==> src/rtl/vga_cmd_arbiter_pkg.sv <==
// ============================================================================
// Module : vga_cmd_arbiter_pkg
// Brief  : Shared command codes, CR character and arbiter state encodings.
// Rev    : 1.0
// ============================================================================
`default_nettype none

package vga_cmd_arbiter_pkg;

    localparam logic [1:0] C_CMD_DISPLAY = 2'b00;
    localparam logic [1:0] C_CMD_DELETE  = 2'b01;
    localparam logic [1:0] C_CMD_NEWLINE = 2'b10;
    localparam logic [1:0] C_CMD_NULL    = 2'b11;

    localparam logic [7:0] C_ASCII_CR    = 8'h0D;

    typedef enum logic [1:0] {
        ST_IDLE = 2'd0,
        ST_ECHO = 2'd1,
        ST_RES  = 2'd2,
        ST_NL   = 2'd3
    } arb_state_t;

    typedef struct packed {
        logic       last;
        logic [7:0] ascii;
    } res_entry_t;

endpackage

`default_nettype wire

==> src/rtl/vga_cmd_arbiter_res.sv <==
// ============================================================================
// Module : res_fifo
// Brief  : Result character FIFO with separate occupancy count.
// Rev    : 1.0
// ============================================================================
`default_nettype none

module res_fifo #(
    parameter int P_FIFO_DEPTH = 8,
    parameter int P_WIDTH      = 9
) (
    input  logic                          clk,
    input  logic                          rst,
    input  logic                          push,
    input  logic                          pop,
    input  logic [P_WIDTH-1:0]            din,
    output logic [P_WIDTH-1:0]            dout,
    output logic                          full,
    output logic                          empty,
    output logic [$clog2(P_FIFO_DEPTH):0] count
);

    localparam int                C_PTR_W   = $clog2(P_FIFO_DEPTH);
    localparam logic [C_PTR_W-1:0] C_PTR_ONE = C_PTR_W'(1);
    localparam logic [C_PTR_W:0]   C_CNT_ONE = (C_PTR_W + 1)'(1);
    localparam logic [C_PTR_W:0]   C_CNT_MAX = (C_PTR_W + 1)'(P_FIFO_DEPTH);

    logic [P_WIDTH-1:0] r_mem [P_FIFO_DEPTH];
    logic [C_PTR_W-1:0] r_wr_ptr;
    logic [C_PTR_W-1:0] r_rd_ptr;
    logic [C_PTR_W:0]   r_count;
    logic               w_do_push;
    logic               w_do_pop;

    assign full      = (r_count == C_CNT_MAX);
    assign empty     = (r_count == '0);
    assign count     = r_count;
    assign dout      = r_mem[r_rd_ptr];
    assign w_do_push = push & ~full;
    assign w_do_pop  = pop & ~empty;

    // Power-of-two depth lets the pointers wrap by natural overflow.
    always_ff @(posedge clk or posedge rst) begin
        if (rst) begin
            r_wr_ptr <= '0;
            r_rd_ptr <= '0;
            r_count  <= '0;
        end else begin
            if (w_do_push) r_wr_ptr <= r_wr_ptr + C_PTR_ONE;
            if (w_do_pop)  r_rd_ptr <= r_rd_ptr + C_PTR_ONE;
            case ({w_do_push, w_do_pop})
                2'b10:   r_count <= r_count + C_CNT_ONE;
                2'b01:   r_count <= r_count - C_CNT_ONE;
                default: r_count <= r_count;
            endcase
        end
    end

    always_ff @(posedge clk) begin
        if (w_do_push) r_mem[r_wr_ptr] <= din;
    end

endmodule

`default_nettype wire

==> src/rtl/vga_cmd_arbiter.sv <==
// ============================================================================
// Module : vga_cmd_arbiter
// Brief  : Merges keyboard echo commands and result strings into one VGA stream.
// Rev    : 1.0
// ============================================================================
`default_nettype none

module vga_cmd_arbiter
    import vga_cmd_arbiter_pkg::*;
#(
    parameter int         P_FIFO_DEPTH = 8,
    parameter logic [7:0] P_ECHO_COLOR = 8'h0F,
    parameter logic [7:0] P_RES_COLOR  = 8'h0A
) (
    input  logic       clk,
    input  logic       rst,
    input  logic       echo_valid,
    input  logic [1:0] echo_cmd,
    input  logic [7:0] echo_ascii,
    output logic       echo_ready,
    input  logic       res_valid,
    input  logic [7:0] res_ascii,
    input  logic       res_last,
    output logic       res_ready,
    input  logic       vga_ready,
    output logic       out_valid,
    output logic [1:0] command,
    output logic [7:0] ascii_out,
    output logic [7:0] color
);

    arb_state_t                    r_state;
    logic                          r_hold_valid;
    logic [1:0]                    r_hold_cmd;
    logic [7:0]                    r_hold_ascii;
    logic                          r_last_out;
    logic                          r_out_valid;
    logic [1:0]                    r_command;
    logic [7:0]                    r_ascii;
    logic [7:0]                    r_color;

    res_entry_t                    w_fifo_dout;
    logic                          w_fifo_full;
    logic                          w_fifo_empty;
    logic [$clog2(P_FIFO_DEPTH):0] w_fifo_count;
    logic                          w_unused_count;
    logic                          w_echo_new;
    logic                          w_echo_avail;
    logic [1:0]                    w_echo_cmd;
    logic [7:0]                    w_echo_ascii;
    logic                          w_load;
    logic                          w_free;
    logic                          w_issue_echo;
    logic                          w_issue_res;
    logic                          w_issue_nl;

    res_fifo #(
        .P_FIFO_DEPTH (P_FIFO_DEPTH),
        .P_WIDTH      (9)
    ) u_res_fifo (
        .clk   (clk),
        .rst   (rst),
        .push  (res_valid),
        .pop   (w_issue_res),
        .din   ({res_last, res_ascii}),
        .dout  (w_fifo_dout),
        .full  (w_fifo_full),
        .empty (w_fifo_empty),
        .count (w_fifo_count)
    );

    assign w_unused_count = ^w_fifo_count;

    assign echo_ready = ~r_hold_valid;
    assign res_ready  = ~w_fifo_full;
    assign out_valid  = r_out_valid;
    assign command    = r_command;
    assign ascii_out  = r_ascii;
    assign color      = r_color;

    // A fresh echo bypasses the holding register when it can issue at once.
    assign w_echo_new   = echo_valid & ~r_hold_valid & (echo_cmd != C_CMD_NULL);
    assign w_echo_avail = r_hold_valid | w_echo_new;
    assign w_echo_cmd   = r_hold_valid ? r_hold_cmd   : echo_cmd;
    assign w_echo_ascii = r_hold_valid ? r_hold_ascii : echo_ascii;

    // In NL the output is always valid, so a load there means the newline left.
    assign w_load       = ~r_out_valid | vga_ready;
    assign w_free       = (r_state != ST_RES);
    assign w_issue_echo = w_load & w_free & w_echo_avail;
    assign w_issue_res  = w_load & ~w_fifo_empty &
                          ((w_free & ~w_echo_avail) | ((r_state == ST_RES) & ~r_last_out));
    assign w_issue_nl   = w_load & (r_state == ST_RES) & r_last_out;

    always_ff @(posedge clk or posedge rst) begin
        if (rst) begin
            r_hold_valid <= 1'b0;
            r_hold_cmd   <= C_CMD_NULL;
            r_hold_ascii <= 8'h00;
        end else if (w_issue_echo && r_hold_valid) begin
            r_hold_valid <= 1'b0;
        end else if (w_echo_new && !w_issue_echo) begin
            r_hold_valid <= 1'b1;
            r_hold_cmd   <= echo_cmd;
            r_hold_ascii <= echo_ascii;
        end
    end

    always_ff @(posedge clk or posedge rst) begin
        if (rst) begin
            r_state     <= ST_IDLE;
            r_last_out  <= 1'b0;
            r_out_valid <= 1'b0;
            r_command   <= C_CMD_NULL;
            r_ascii     <= 8'h00;
            r_color     <= 8'h00;
        end else if (w_issue_echo) begin
            r_state     <= ST_ECHO;
            r_last_out  <= 1'b0;
            r_out_valid <= 1'b1;
            r_command   <= w_echo_cmd;
            r_ascii     <= w_echo_ascii;
            r_color     <= P_ECHO_COLOR;
        end else if (w_issue_res) begin
            r_state     <= ST_RES;
            r_last_out  <= w_fifo_dout.last;
            r_out_valid <= 1'b1;
            r_command   <= C_CMD_DISPLAY;
            r_ascii     <= w_fifo_dout.ascii;
            r_color     <= P_RES_COLOR;
        end else if (w_issue_nl) begin
            r_state     <= ST_NL;
            r_last_out  <= 1'b0;
            r_out_valid <= 1'b1;
            r_command   <= C_CMD_NEWLINE;
            r_ascii     <= C_ASCII_CR;
            r_color     <= P_RES_COLOR;
        end else if (w_load) begin
            // A starved burst keeps RES so echo stays locked out until LAST.
            r_out_valid <= 1'b0;
            if (r_state != ST_RES) r_state <= ST_IDLE;
        end
    end

endmodule

`default_nettype wire
==> config.mk <==
export PLATFORM = ihp-sg13g2
export DESIGN_NAME = vga_cmd_arbiter
export DESIGN_NICKNAME = d
export VERILOG_FILES = /design/src/rtl/vga_cmd_arbiter_pkg.sv /design/src/rtl/vga_cmd_arbiter_res.sv /design/src/rtl/vga_cmd_arbiter.sv
export SDC_FILE = /design/constraint.sdc
export NUM_CORES = 1
export LEC_CHECK = 0
export ABC_CLOCK_PERIOD_IN_PS = 1000
export BUFFER_PORTS_ARGS = -buffer_cell sg13g2_buf_2
export CAP_MARGIN = 20
export CORE_UTILIZATION = 50
export DETAILED_ROUTE_END_ITERATION = 10
export PLACE_DENSITY = 0.82
export SLEW_MARGIN = 20
export SYNTH_ARGS = -nofsm -noshare
export SYNTH_HDL_FRONTEND = slang
export SYNTH_SLANG_ARGS = --single-unit
==> constraint.sdc <==
create_clock -name clk -period 1 [get_ports clk]
set_input_delay 0 -clock clk [delete_from_list [all_inputs] [get_ports clk]]
set_output_delay 0 -clock clk [all_outputs]
set_load 0.02 [all_outputs]
# Word level (Yosys, flattened, before mapping)
# Memories as Yosys holds them, arrays and structs flattened.
# Index checks and enable logic that the tools add are counted.
# op_classes
add_sub_neg	4
reduce_logical	11
eq_ne	6
bitwise	22
muxes	28
# op_table
operator	n
$mux 8	7
$mux 2	9
$and 1x1->1	12
$mux 1	11
$pmux 4 s2	1
$reduce_bool 4->1	2
$not 1->1	7
$add 3x1->3 const B	2
$add 4x1->4 const B	1
$eq 2x2->1 const B	2
$eq 4x4->1 const B	1
$logic_not 4->1	1
$ne 2x2->1 const B	2
$reduce_and 2->1	2
$reduce_bool 2->1	2
$sub 4x1->4 const B	1
$or 1x1->1	3
$reduce_bool 3->1	1
$eq 2x1->1 const B	1
$logic_and 1x1->1	2
$logic_not 1->1	1
# totals
ram_bits	72
out_inout_bits	21
in_bits	24
n_memories	1
reg_bits	43
wordCells	84
# memory_table
name	words	width	read_ports	rd_clocked_by_memory_dff	wr	line_no	text
u_res_fifo.r_mem	8	9	1	0	1	vga_cmd_arbiter_res.sv:28	logic [P_WIDTH-1:0] r_mem [P_FIFO_DEPTH];

# Longest topological paths before layout
# Gate-level depths: netlist (run 1).
# logic_depth
word_depth	11
mapped_depth	8
mapped_depth_nobuf	5

# By module
# A second synthesis (run 1) with hierarchy kept.
# hier_totals
hier_cells	392
hier_area_um2	9489.0
# by_module_without_submodules
mod	area_per_inst_um2	n_inst	cells_each	seq_area_each_um2
res_fifo	7061.6	1	260	4017.1
vga_cmd_arbiter	2427.4	1	132	1322.7

# Least setup slack after synthesis (run 1)
# Ideal clock, no wire load.
# synth_path
kind	reg2reg
from	reg u_res_fifo.r_count[0] (netlist: u_res_fifo.count[0])
to	mem u_res_fifo.r_mem[6][0]
period_less_slack_ns	1.153
arrival_ns	1.030
setup_time_ns	0.122
n_path_buf	2
setup_slack_ns	-0.153
stages_incl_launch_ff	8
t_required_ns	0.878
path_cell_list	dfrbpq_1 -> buf_16 -> nor3_2 -> nand2_1 -> nand2_1 -> or4_1 -> buf_4 -> mux2_1
# synth_via
elab_chain_cells	5
# synth_rtl
element	line_no	text
start: declaration	vga_cmd_arbiter_res.sv:31	logic [C_PTR_W:0] r_count;
start signal: assignment	vga_cmd_arbiter_res.sv:52	2'b10: r_count <= r_count + C_CNT_ONE;
start signal: assignment	vga_cmd_arbiter_res.sv:53	2'b01: r_count <= r_count - C_CNT_ONE;
start signal: assignment	vga_cmd_arbiter_res.sv:54	default: r_count <= r_count;
$eq 4x4->1	vga_cmd_arbiter_res.sv:35	assign full = (r_count == C_CNT_MAX);
$not 1->1	n/a	
net res_ready	vga_cmd_arbiter.sv:24	output logic res_ready,
$and 1x1->1	vga_cmd_arbiter_res.sv:39	assign w_do_push = push & ~full;
$mux 1	vga_cmd_arbiter_res.sv:60	if (w_do_push) r_mem[r_wr_ptr] <= din;
$mux 1 (not written as such)	vga_cmd_arbiter_res.sv:60	
end: declaration	vga_cmd_arbiter_res.sv:28	
# The timed path passes the listed nets, and every way through them passes these cells.

# Final worst setup path (run 1)
# layout_path
from	reg u_res_fifo.r_count[3] (netlist: u_res_fifo.count[3])
to	mem u_res_fifo.r_mem[3][2]
# layout_via
elab_chain_cells	5
# layout_rtl
element	line_no
$eq 4x4->1	vga_cmd_arbiter_res.sv:35
$not 1->1	vga_cmd_arbiter_res.sv:39
$and 1x1->1	vga_cmd_arbiter_res.sv:39
$mux 1	vga_cmd_arbiter_res.sv:60
$mux 1 (not written as such)	vga_cmd_arbiter_res.sv:60
# Every way passes these cells.

==> impl_metrics.py, run 1 <==
metrics = {
    "layout": {
        "final_nets": 625,
        "regArea_um2": 5350,
        "share_of_final_layout_standard_cells_stronger_than_drive_strength_1_pct": 21.3,
        "multi_input_comb_area_um2": 3640,
        "fin_area_um2": 12000,
        "most_common_cell_after_layout_fill_and_taps_aside": "sg13g2_dfrbpq_1",
        "insertedDiodeCount": 0,
        "area.growth.synth_to_final_pct": 27.5,
        "finish.cell_count_without_fillers": 614,
        "final_cell_mix": "sg13g2_dfrbpq_1 (102), sg13g2_mux2_1 (91), sg13g2_tiehi (72), sg13g2_buf_1 (62), sg13g2_buf_2 (50)",
        "nFillCells": 829,
    },
    "worst_hold_path": {
        "worst_hold_path_type": "in -> async",
    },
    "routing": {
        "drt_drc_violations_left": 0,
        "postRouteAntennaNets": 0,
        "drt-vias-per-instance": 5.79,
        "drt_iter0_markers": 180,
        "drtPass1Iterations": 4,
        "dr_wl_metal3_mm": 7.22,
        "via_count": 3553,
        "post_drt_wl_per_cell_um": 27.2,
        "wl_metal2_mm": 9.16,
        "routed_wl_mm": 16.7,
        "metal4WireLength_um": 295,
    },
    "worst_setup_path": {
        "largest_driver_fanout_on_the_critical_path": 7,
        "reg2reg_setup_slack_ns": -0.15,
        "path_buf_inv": 2,
        "critPathArrivalTime_ns": 1.37,
        "critical-path-slowest-cell": "sg13g2_dfrbpq_2",
        "cell_family_with_the_largest_share_of_critical_path_delay": "simple AND/OR/NAND/NOR gates",
        "worstReg2RegStart": "u_res_fifo.count[3]",
        "critical_path.startpoint_type": "flip-flop",
        "timing.critical_path.to_type": "flip-flop",
        "cpPeakStageDelay_ns": 0.20,
        "timing_worst_setup_path_type": "reg -> reg",
        "timing.rr.end": "u_res_fifo.r_mem[3][2]",
        "cp.required_ns": 1.22,
        "rr_worst_depth": 6,
        "path_cells": "buf_1 -> a21oi_2 -> nand3_1 -> nand2b_2 -> buf_8 -> mux2_1",
    },
    "floorplanning": {
        "floorplan.die.height_um": 172,
        "num_io_pins": 45,
        "num_tap_cells": 0,
        "design.die.area_um2": 29800,
        "chipWidth_um": 172,
        "design.core.area_um2": 18600,
        "floorplan.initialDensity_pct": 50.8,
        "rows": 36,
    },
    "clock_tree": {
        "cts_buffers": 17,
        "tritoncts": "built",
        "cts_num_sinks": 109,
        "clkLatencyLatePin_ns": 0.34,
        "cts_max_path_buffers": 2,
        "htree_levels": 4,
        "clkTransAtPathRegs_ns": 0.04,
        "ctsRootBufferMaster": "sg13g2_buf_4",
    },
    "timing": {
        "fmax_mhz": 866,
        "slew_headroom_pct": 90.6,
        "final.min_clock_period_ns": 1.15,
        "timing.final.max_slew_violations": 0,
        "rsz0062_at_grt": "yes",
        "hold_violations": 0,
        "pins_over_their_fanout_limit": 1,
        "final.setup_skew_ns": 0.00279,
        "final_clock_period_utilization_by_the_worst_path_pct": 115,
        "setup_viol": 90,
        "tightestPinTransition_ns": 0.235,
        "worst_hold_slack_ns": 0.0276,
        "fin_ws_ns": -0.154,
    },
    "yosys": {
        "main_combinational_cell_family_by_area_after_synthesis": "multiplexers",
        "synth_mux_area_share_pct": 24.7,
        "ys.warnings.count": 1,
        "post-synth-top-area-cell": "sg13g2_dfrbpq_1",
        "yosysTopAreaCellShare_pct": 56.5,
        "synth_simple_gate_area_share_pct": 5.76,
        "top_cells_by_area_synth": "sg13g2_dfrbpq_1 (56%), sg13g2_mux2_1 (17%), sg13g2_mux4_1 (7.3%)",
        "postSynthAreaPerCell_um2": 23.9,
        "synth_seq_cells": 109,
        "ys_types": 36,
        "synth.cell_area_um2": 9450,
        "synth_compound_area_share_pct": 5.26,
        "synthCells": 396,
        "synth.yosys.seq_area_share_pct": 56.5,
        "synth_xor_xnor_area_share_pct": 1.69,
    },
    "place": {
        "place_inst": 539,
        "finalWeightedCongestion": 0.455,
        "placement.io_buffers": 40,
        "place_area_um2": 10800,
        "place_hpwl_mm": 12.0,
    },
    "grt": {
        "global_route_wire_length_before_repair_mm": 26.4,
        "grt_antenna_before_repair": 0,
        "track_usage_pct": 7.77,
        "globalRoute.totalOverflow": 0,
        "vias_in_the_first_global_route": 3933,
        "largest_net_degree_at_the_start_of_global_routing": 17,
    },
    "pwr": {
        "power_leakage_uw": 0.513,
        "vdd_drop_max_uv": 19000,
        "cellPowerDensity_nw_per_um2": 1540,
    },
    "outcome": {
        "violated_checks": "fanout limit, setup timing",
        "run_status": "finished with violations",
    },
    "run": {
        "max_cap_viol": 0,
    },
}
-- cell usage after synthesis --
master,instances
sg13g2_a22oi_1,1
sg13g2_nor2b_1,8
sg13g2_a21o_1,11
sg13g2_or3_2,1
sg13g2_buf_8,6
sg13g2_nand3_1,10
sg13g2_or3_1,1
sg13g2_or2_1,1
sg13g2_nand2_1,13
sg13g2_buf_16,1
sg13g2_buf_4,2
sg13g2_a21oi_2,1
sg13g2_tiehi,1
sg13g2_nor3_2,1
sg13g2_xnor2_1,8
sg13g2_or2_2,1
sg13g2_mux4_1,18
sg13g2_nor2b_2,1
sg13g2_xor2_1,3
sg13g2_mux2_1,91
sg13g2_a21oi_1,11
sg13g2_a221oi_1,1
sg13g2_inv_1,14
sg13g2_nor4_1,4
sg13g2_nor2_1,5
sg13g2_buf_1,22
sg13g2_nand2b_1,7
sg13g2_nor3_1,1
sg13g2_or4_1,1
sg13g2_tielo,1
sg13g2_nand4_1,3
sg13g2_buf_2,11
sg13g2_dfrbpq_1,109
sg13g2_inv_2,1
sg13g2_o21ai_1,24
sg13g2_nand2_2,1
-- how the worst max path moves through the flow --
stage	from	endpoint	slack [ns]	depth (start not counted)
3_3_place_gp	u_res_fifo.r_rd_ptr[0]	ascii_out[4]	-0.11	6
3_5_place_dp	u_res_fifo.r_rd_ptr[0]	ascii_out[4]	-0.16	6
6_report	u_res_fifo.count[3]	u_res_fifo.r_mem[3][2]	-0.15	6
2_1_floorplan	u_res_fifo.count[0]	u_res_fifo.r_mem[7][0]	-0.06	7
5_1_grt	u_res_fifo.count[3]	u_res_fifo.r_mem[3][2]	-0.24	6
4_1_cts	r_state[0]	ascii_out[2]	-0.12	8
-- power breakdown --
| group | total, uW | internal [uW] | switching, uW |
|---|---|---|---|
| clock | 2420 | 1350 | 1070 |
| combinational | 6430 | 3920 | 2510 |
| sequential | 9730 | 8860 | 865 |
-- logic make-up (layout without fill, tap and decap cells) --
logic type             Yosys count  in the layout
other                            2             76
AND/OR/NAND/NOR                 59             59
multiplexers                   109            109
XOR/XNOR                        11             11
AO/OA/AOI/OAI                   49             49
flip-flops                     109            109
buffers and inverters           57            201
-- sequential cells by signal, indices dropped and copies added (netlist names) --
name                 flops
r_hold_ascii             8
u_res_fifo.r_wr_ptr      3
u_res_fifo.r_mem        72
r_hold_cmd               2
color                    2
r_state                  2
r_last_out               1
r_hold_valid             1
u_res_fifo.r_rd_ptr      3
command                  2
out_valid                1
u_res_fifo.count         4
ascii_out                8
-- final cells by class --
| type | count | area share, % |
|---|---|---|
| multi-input cells | 228 | 30.2 |
| clock inverters | 3 | 0.136 |
| clock buffers | 29 | 3.98 |
| repair buffers | 154 | 15.9 |
| inverters | 15 | 0.708 |
| flip-flops and latches | 109 | 44.4 |
| tie cells | 76 | 4.58 |
-- layer usage --
layer / GRT usage (%) / part of all wire (%)
Metal5: 0 / 0
Metal2: 19.7 / 55
Metal4: 0.200 / 1.8
Metal3: 12.0 / 43
-- through the flow --
stage               util, %  setup TNS [ns]  power, uW  worst slack, ns
CTS                    63.6           -4.74      18200           -0.120
global route           64.7          -14.46      19400           -0.240
finish                 64.7           -7.17      18600           -0.154
floorplan                 -           -1.38      13900          -0.0565
detailed placement     57.9           -6.51      15500           -0.161
global placement       57.9           -4.49      15200           -0.114
-- timing repair --
| action | 4_1_cts | 5_1_grt |
|---|---|---|
| setup endpoints to repair | 97 | 104 |
| hold buffers | 23 | 0 |
| setup buffers | 15 | 7 |
| endpoints found under the hold margin | 86 | 0 |
| resized for setup | 16 | 21 |
| pin swaps | 21 | 12 |
(Power assumes the default switching activity.)
==> run 2: changes to the inputs <==
--- a/config.mk
+++ b/config.mk
@@ -8,7 +8,9 @@
 export ABC_CLOCK_PERIOD_IN_PS = 1000
 export BUFFER_PORTS_ARGS = -buffer_cell sg13g2_buf_2
 export CAP_MARGIN = 20
+export CORE_MARGIN = 35
 export CORE_UTILIZATION = 50
+export CTS_BUF_LIST = sg13g2_buf_16
 export DETAILED_ROUTE_END_ITERATION = 10
 export PLACE_DENSITY = 0.82
 export SLEW_MARGIN = 20
==> run 2 against run 1 <==
  * The flow still finishes with violations (fanout limit, setup timing)
  * Die area rose by 45%
  * Clock-buffer cell count shrank 12
  * Worst hold slack better by 0.0040 ns
  * Total power increased by 6.2%
  * Worst setup slack gained 0.0028 ns
  * Flip-flop and latch count unchanged
  * Register-to-register slack about the same
  * Critical path type unchanged
==> impl_metrics.py, run 2 (synthesis gave the netlist of run 1 again) <==
metrics = {
    "floorplanning": {
        "num_tap_cells": 0,
        "rows": 35,
        "floorplan.initialDensity_pct": 52.0,
        "num_io_pins": 45,
        "design.core.area_um2": 18200,
        "chipWidth_um": 207,
        "floorplan.die.height_um": 207,
        "design.die.area_um2": 43100,
    },
    "pwr": {
        "vdd_drop_max_uv": 23000,
        "power_leakage_uw": 0.485,
        "cellPowerDensity_nw_per_um2": 1630,
    },
    "timing": {
        "final.setup_skew_ns": 0.00514,
        "final.min_clock_period_ns": 1.15,
        "hold_violations": 0,
        "final_clock_period_utilization_by_the_worst_path_pct": 115,
        "tightestPinTransition_ns": 0.252,
        "rsz0062_at_grt": "yes",
        "slew_headroom_pct": 90.0,
        "fin_ws_ns": -0.152,
        "fmax_mhz": 868,
        "timing.final.max_slew_violations": 0,
        "tns_ns": -7.92,
        "pins_over_their_fanout_limit": 1,
        "setup_viol": 91,
    },
    "worst_setup_path": {
        "critical_path.startpoint_type": "flip-flop",
        "timing.rr.end": "u_res_fifo.r_mem[2][6]",
        "timing.critical_path.to_type": "flip-flop",
        "path_cells": "nor3_2 -> buf_2 -> nand2_2 -> nand2_2 -> buf_1 -> nor4_2 -> buf_2 -> mux2_1",
        "timing_worst_setup_path_type": "reg -> reg",
        "rr_worst_depth": 8,
        "worstReg2RegStart": "u_res_fifo.count[1]",
        "largest_driver_fanout_on_the_critical_path": 4,
        "critPathArrivalTime_ns": 1.25,
        "cp.required_ns": 1.10,
        "path_buf_inv": 3,
        "reg2reg_setup_slack_ns": -0.15,
        "critical-path-slowest-cell": "sg13g2_dfrbpq_2",
        "cpPeakStageDelay_ns": 0.20,
        "cp-startpoint": "u_res_fifo.count[1]",
        "cell_family_with_the_largest_share_of_critical_path_delay": "buffers and inverters",
    },
    "place": {
        "placement.io_buffers": 40,
        "finalWeightedCongestion": 0.513,
        "place_hpwl_mm": 12.6,
        "place_area_um2": 10700,
    },
    "routing": {
        "dr_wl_metal3_mm": 7.46,
        "drt_drc_violations_left": 0,
        "routed_wl_mm": 16.9,
        "drt-vias-per-instance": 5.74,
        "drtPass1Iterations": 4,
        "post_drt_wl_per_cell_um": 28.3,
        "postRouteAntennaNets": 0,
        "drt_iter0_markers": 148,
        "via_count": 3427,
        "metal4WireLength_um": 124,
        "wl_metal2_mm": 9.32,
    },
    "clock_tree": {
        "tritoncts": "built",
        "ctsRootBufferMaster": "sg13g2_buf_16",
        "cts_num_sinks": 109,
        "clkLatencyLatePin_ns": 0.22,
        "cts_buffers": 17,
        "htree_levels": 4,
        "clkTransAtPathRegs_ns": 0.03,
        "cts_max_path_buffers": 2,
    },
    "layout": {
        "nFillCells": 796,
        "max_flop_register": "u_res_fifo.r_mem",
        "largest_register_ff_count": 72,
        "final_nets": 609,
        "fin_area_um2": 12100,
        "share_of_final_layout_standard_cells_stronger_than_drive_strength_1_pct": 22.6,
        "area.growth.synth_to_final_pct": 27.9,
        "most_common_cell_after_layout_fill_and_taps_aside": "sg13g2_dfrbpq_1",
        "final_cell_mix": "sg13g2_dfrbpq_1 (101), sg13g2_mux2_1 (91), sg13g2_tiehi (72), sg13g2_buf_2 (58), sg13g2_buf_1 (42)",
        "insertedDiodeCount": 0,
    },
    "worst_hold_path": {
        "worst_hold_path_type": "in -> async",
    },
    "grt": {
        "largest_net_degree_at_the_start_of_global_routing": 17,
        "grt_antenna_before_repair": 0,
        "globalRoute.totalOverflow": 0,
        "track_usage_pct": 5.17,
        "global_route_wire_length_before_repair_mm": 25.3,
        "vias_in_the_first_global_route": 3699,
    },
    "run": {
        "max_cap_viol": 0,
    },
    "outcome": {
        "run_status": "finished with violations",
        "violated_checks": "fanout limit, setup timing",
    },
}
==> run 2: changes by cell type in the layout (fill, tap and decap cells not counted) <==
cell and delta:
sg13g2_buf_1 -20, sg13g2_dfrbpq_1 -1, sg13g2_nor2b_1 +1, sg13g2_buf_4 -2
sg13g2_dlygate4sd3_1 -12, sg13g2_nor2b_2 -1, sg13g2_buf_16 +15, sg13g2_dfrbpq_2 +1
sg13g2_inv_1 +11, sg13g2_buf_2 +8, sg13g2_buf_8 -17
==> run 2: how the worst max path moves through the flow <==
stage | depth (start not counted) | endpoint | slack [ns]
finish | 8 | u_res_fifo.r_mem[2][6] | -0.15
detailed placement | 6 | u_res_fifo.r_mem[7][1] | -0.13
global route | 8 | ascii_out[3] | -0.21
CTS | 6 | u_res_fifo.r_mem[5][7] | -0.09
floorplan | 7 | u_res_fifo.r_mem[7][0] | -0.06
global placement | 6 | u_res_fifo.r_mem[0][5] | -0.10
==> run 2: where the power goes <==
| part | total [uW] | switching, uW | internal (uW) |
|---|---|---|---|
| Sequential | 9730 | 846 | 8890 |
| Clock | 3750 | 1250 | 2500 |
| Combinational | 6240 | 2470 | 3770 |
==> run 2: through the flow <==
stage | worst slack [ns] | hold WS, ns | utilization [%] | total power (uW) | cells
finish | -0.152 | 0.0316 | 66.6 | 19700 | 597
CTS | -0.0894 | 0.0219 | 65.9 | 19600 | 589
global route | -0.212 | 0.0148 | 66.6 | 20500 | 597
floorplan | -0.0565 | 0.0812 | - | 13900 | 470
global placement | -0.104 | 0.158 | 59.0 | 15200 | 534
detailed placement | -0.131 | 0.164 | 59.0 | 15400 | 534
==> run 2: repair_timing <==
item | CTS | global route
resized for setup | 22 | 12
setup buffers | 13 | 9
hold endpoints to repair | 11 | 0
pin swaps | 18 | 13
setup endpoints to repair | 90 | 104
hold buffers | 11 | 0
==> run 2: layout make-up <==
class                           count  area (um2)  share of cell area, %
Clock buffer                       17         771                   6.38
Sequential cell                   109        5350                   44.3
Multi-Input combinational cell    228        3640                   30.1
Clock inverter                     14        76.2                  0.630
Inverter                           15        85.3                  0.705
Timing Repair Buffer              138        1610                   13.3
Tie cell                           76         552                   4.56
==> run 2: routing by layer <==
| layer | vias to the layer above | share of wire [%] | global-route usage, % |
|---|---|---|---|
| Metal5 | - | 0 | 0 |
| Metal4 | 0 | 0.73 | 0 |
| Metal3 | 32 | 44 | 8.23 |
| Metal2 | 1581 | 55 | 12.9 |
| Metal1 | 1814 | - | - |
==> run 3: changes to the inputs <==
--- a/config.mk
+++ b/config.mk
@@ -8,11 +8,14 @@
 export ABC_CLOCK_PERIOD_IN_PS = 1000
 export BUFFER_PORTS_ARGS = -buffer_cell sg13g2_buf_2
 export CAP_MARGIN = 20
+export CELL_PAD_IN_SITES_DETAIL_PLACEMENT = 1
+export CELL_PAD_IN_SITES_GLOBAL_PLACEMENT = 2
 export CORE_MARGIN = 35
-export CORE_UTILIZATION = 50
+export CORE_UTILIZATION = 40
 export CTS_BUF_LIST = sg13g2_buf_16
 export DETAILED_ROUTE_END_ITERATION = 10
-export PLACE_DENSITY = 0.82
+export GPL_TIMING_DRIVEN = 0
+export PLACE_DENSITY = 0.86
 export SLEW_MARGIN = 20
 export SYNTH_ARGS = -nofsm -noshare
 export SYNTH_HDL_FRONTEND = slang
==> run 3 against run 2 <==
  * Sequential share of layout area shrank 2.2 points
  * Flip-flop and latch count did not move
  * Worst hold slack gained 0.024 ns
  * The flow still finishes with violations (fanout limit, setup timing)
  * Via count up 3.8%
  * Non-clock buffer count increased by 18
  * Clock power is 1% higher
  * Cell count increased by 3.2%
  * Clock skew barely moved
  * Worst setup slack worse by 0.081 ns
  * Design area up 5.4%
  * Utilization is 10 points lower
  * Fmax is 6.6% lower
==> impl_metrics.py, run 3 (synthesis gave the netlist of run 1 again) <==
metrics = {
    "grt": {
        "global_route_wire_length_before_repair_mm": 30.1,
        "grt_antenna_before_repair": 0,
        "globalRoute.totalOverflow": 0,
        "track_usage_pct": 5.33,
        "largest_net_degree_at_the_start_of_global_routing": 17,
        "vias_in_the_first_global_route": 3943,
    },
    "worst_setup_path": {
        "timing_worst_setup_path_type": "reg -> reg",
        "rr_worst_depth": 9,
        "cpPeakStageDelay_ns": 0.20,
        "cell_family_with_the_largest_share_of_critical_path_delay": "compound AO/OA/AOI/OAI gates",
        "path_cells": "inv_2 -> a221oi_1 -> o21ai_1 -> buf_8 -> buf_16 -> buf_16 -> buf_16 -> o21ai_1 -> o21ai_1",
        "cp.required_ns": 1.09,
        "timing.critical_path.to_type": "flip-flop",
        "critical_path.startpoint_type": "flip-flop",
        "path_buf_inv": 5,
        "critical-path-slowest-cell": "sg13g2_dfrbpq_2",
        "largest_driver_fanout_on_the_critical_path": 8,
        "critPathArrivalTime_ns": 1.33,
        "critical_path_cell_count": 9,
    },
    "routing": {
        "dr_wl_metal3_mm": 8.19,
        "drt-vias-per-instance": 5.77,
        "drt_drc_violations_left": 0,
        "post_drt_wl_per_cell_um": 32.8,
        "routed_wl_mm": 20.2,
        "postRouteAntennaNets": 0,
        "drtPass1Iterations": 4,
        "via_count": 3557,
        "drt_iter0_markers": 129,
        "metal4WireLength_um": 399,
        "wl_metal2_mm": 11.6,
    },
    "place": {
        "place_inst": 529,
        "place_hpwl_mm": 14.2,
        "placement.io_buffers": 31,
        "finalWeightedCongestion": 0.501,
        "place_area_um2": 10600,
    },
    "timing": {
        "setup_viol": 93,
        "final_clock_period_utilization_by_the_worst_path_pct": 123,
        "slew_headroom_pct": 89.9,
        "timing.final.max_slew_violations": 0,
        "fin_ws_ns": -0.233,
        "fmax_mhz": 811,
        "pins_over_their_fanout_limit": 1,
        "tns_ns": -13.13,
        "worst_hold_slack_ns": 0.0558,
        "tightestPinTransition_ns": 0.253,
        "hold_violations": 0,
        "final.min_clock_period_ns": 1.23,
        "final.setup_skew_ns": 0.00475,
        "rsz0062_at_grt": "yes",
    },
    "clock_tree": {
        "cts_num_sinks": 109,
        "cts_buffers": 17,
        "clkLatencyLatePin_ns": 0.22,
        "tritoncts": "built",
        "cts_max_path_buffers": 2,
        "htree_levels": 4,
        "clkTransAtPathRegs_ns": 0.03,
        "ctsRootBufferMaster": "sg13g2_buf_16",
    },
    "layout": {
        "fin_area_um2": 12700,
        "most_common_cell_after_layout_fill_and_taps_aside": "sg13g2_dfrbpq_1",
        "share_of_final_layout_standard_cells_stronger_than_drive_strength_1_pct": 22.6,
        "final_cell_mix": "sg13g2_dfrbpq_1 (99), sg13g2_mux2_1 (91), sg13g2_tiehi (72), sg13g2_buf_1 (55), sg13g2_buf_2 (47)",
        "largest_register_ff_count": 72,
        "max_flop_register": "u_res_fifo.r_mem",
        "area.growth.synth_to_final_pct": 34.8,
        "insertedDiodeCount": 0,
        "final_nets": 627,
        "finish.cell_count_without_fillers": 616,
    },
    "pwr": {
        "p_total_uw": 20700,
        "vdd_drop_max_uv": 12800,
        "cellPowerDensity_nw_per_um2": 1620,
        "power_leakage_uw": 0.676,
    },
    "floorplanning": {
        "design.core.area_um2": 22600,
        "num_tap_cells": 0,
        "floorplan.die.height_um": 224,
        "floorplan.initialDensity_pct": 41.7,
        "rows": 39,
        "num_io_pins": 45,
        "chipWidth_um": 224,
        "design.die.area_um2": 50000,
    },
    "worst_hold_path": {
        "worst_hold_path_type": "in -> reg",
        "number_of_cells_traversed_by_the_worst_hold_path": 4,
    },
    "outcome": {
        "run_status": "finished with violations",
        "violated_checks": "fanout limit, setup timing",
    },
    "run": {
        "max_cap_viol": 0,
    },
}
run 3: changes by cell type in the layout (fill, tap and decap cells not counted):
cell / before / now
sg13g2_inv_1: 27 / 28
sg13g2_buf_2: 58 / 47
sg13g2_buf_1: 42 / 55
sg13g2_dfrbpq_1: 101 / 99
sg13g2_nor2_2: 3 / 1
sg13g2_nand2b_2: 1 / 0
sg13g2_dfrbpq_2: 8 / 10
sg13g2_nand2b_1: 6 / 7
sg13g2_buf_4: 4 / 6
sg13g2_nor2_1: 2 / 4
sg13g2_buf_16: 17 / 31
run 3: report_power, final:
| part | internal, uW | switching, uW | total (uW) |
|---|---|---|---|
| combinational | 4390 | 2770 | 7150 |
| sequential | 8890 | 856 | 9750 |
| clock | 2500 | 1300 | 3800 |
run 3: final cells by class:
class                   instances  area [um2]
fillers                      1342        9900
inverters                      15        85.3
clock inverters                15        81.6
repair buffers                121        1830
plain buffers                  35         443
flip-flops and latches        109        5360
clock buffers                  17         771
tie cells                      76         552
multi-input cells             228        3630
run 3: metal layers:
metal	global-route usage (%)	part of all wire [%]	vias up
Metal2	14.0	57	1670
Metal1	-	-	1848
Metal5	0	0	-
Metal3	7.88	41	39
Metal4	0.0931	2.0	0
run 3: tightest hold or removal path, cell delays in order:
cell and delay (ns):
sg13g2_buf_2 0.07, sg13g2_nand2_1 0.04, sg13g2_a21oi_1 0.07, sg13g2_a21oi_2 0.03
run 3: path summary, 6_finish.rpt:
check                            startpoint             to  slack [ns]
worst max-delay path             r_state[0]   ascii_out[3]       -0.23
worst min-delay path            echo_cmd[0]     command[0]        0.06
worst max register to register   r_state[0]   ascii_out[3]       -0.23
worst min register to register     color[1]       color[1]        0.29
max in group asynchronous               rst   ascii_out[2]        0.24
min in group asynchronous               rst  r_hold_cmd[0]        0.16
run 3: metrics by stage:
stage	worst slack (ns)	util, %
2_1_floorplan	-0.0565	-
3_3_place_gp	-0.262	45.9
3_5_place_dp	-0.753	46.8
6_report	-0.233	56.3
4_1_cts	-0.177	55.2
5_1_grt	-0.281	56.3
run 3: what timing repair did:
item                                   in CTS  in global routing
setup buffers                              37                 18
pin swaps                                  17                 20
hold buffers                               11                  0
setup endpoints to repair                 105                104
endpoints found under the hold margin      11                  0
resized for setup                          85                 26
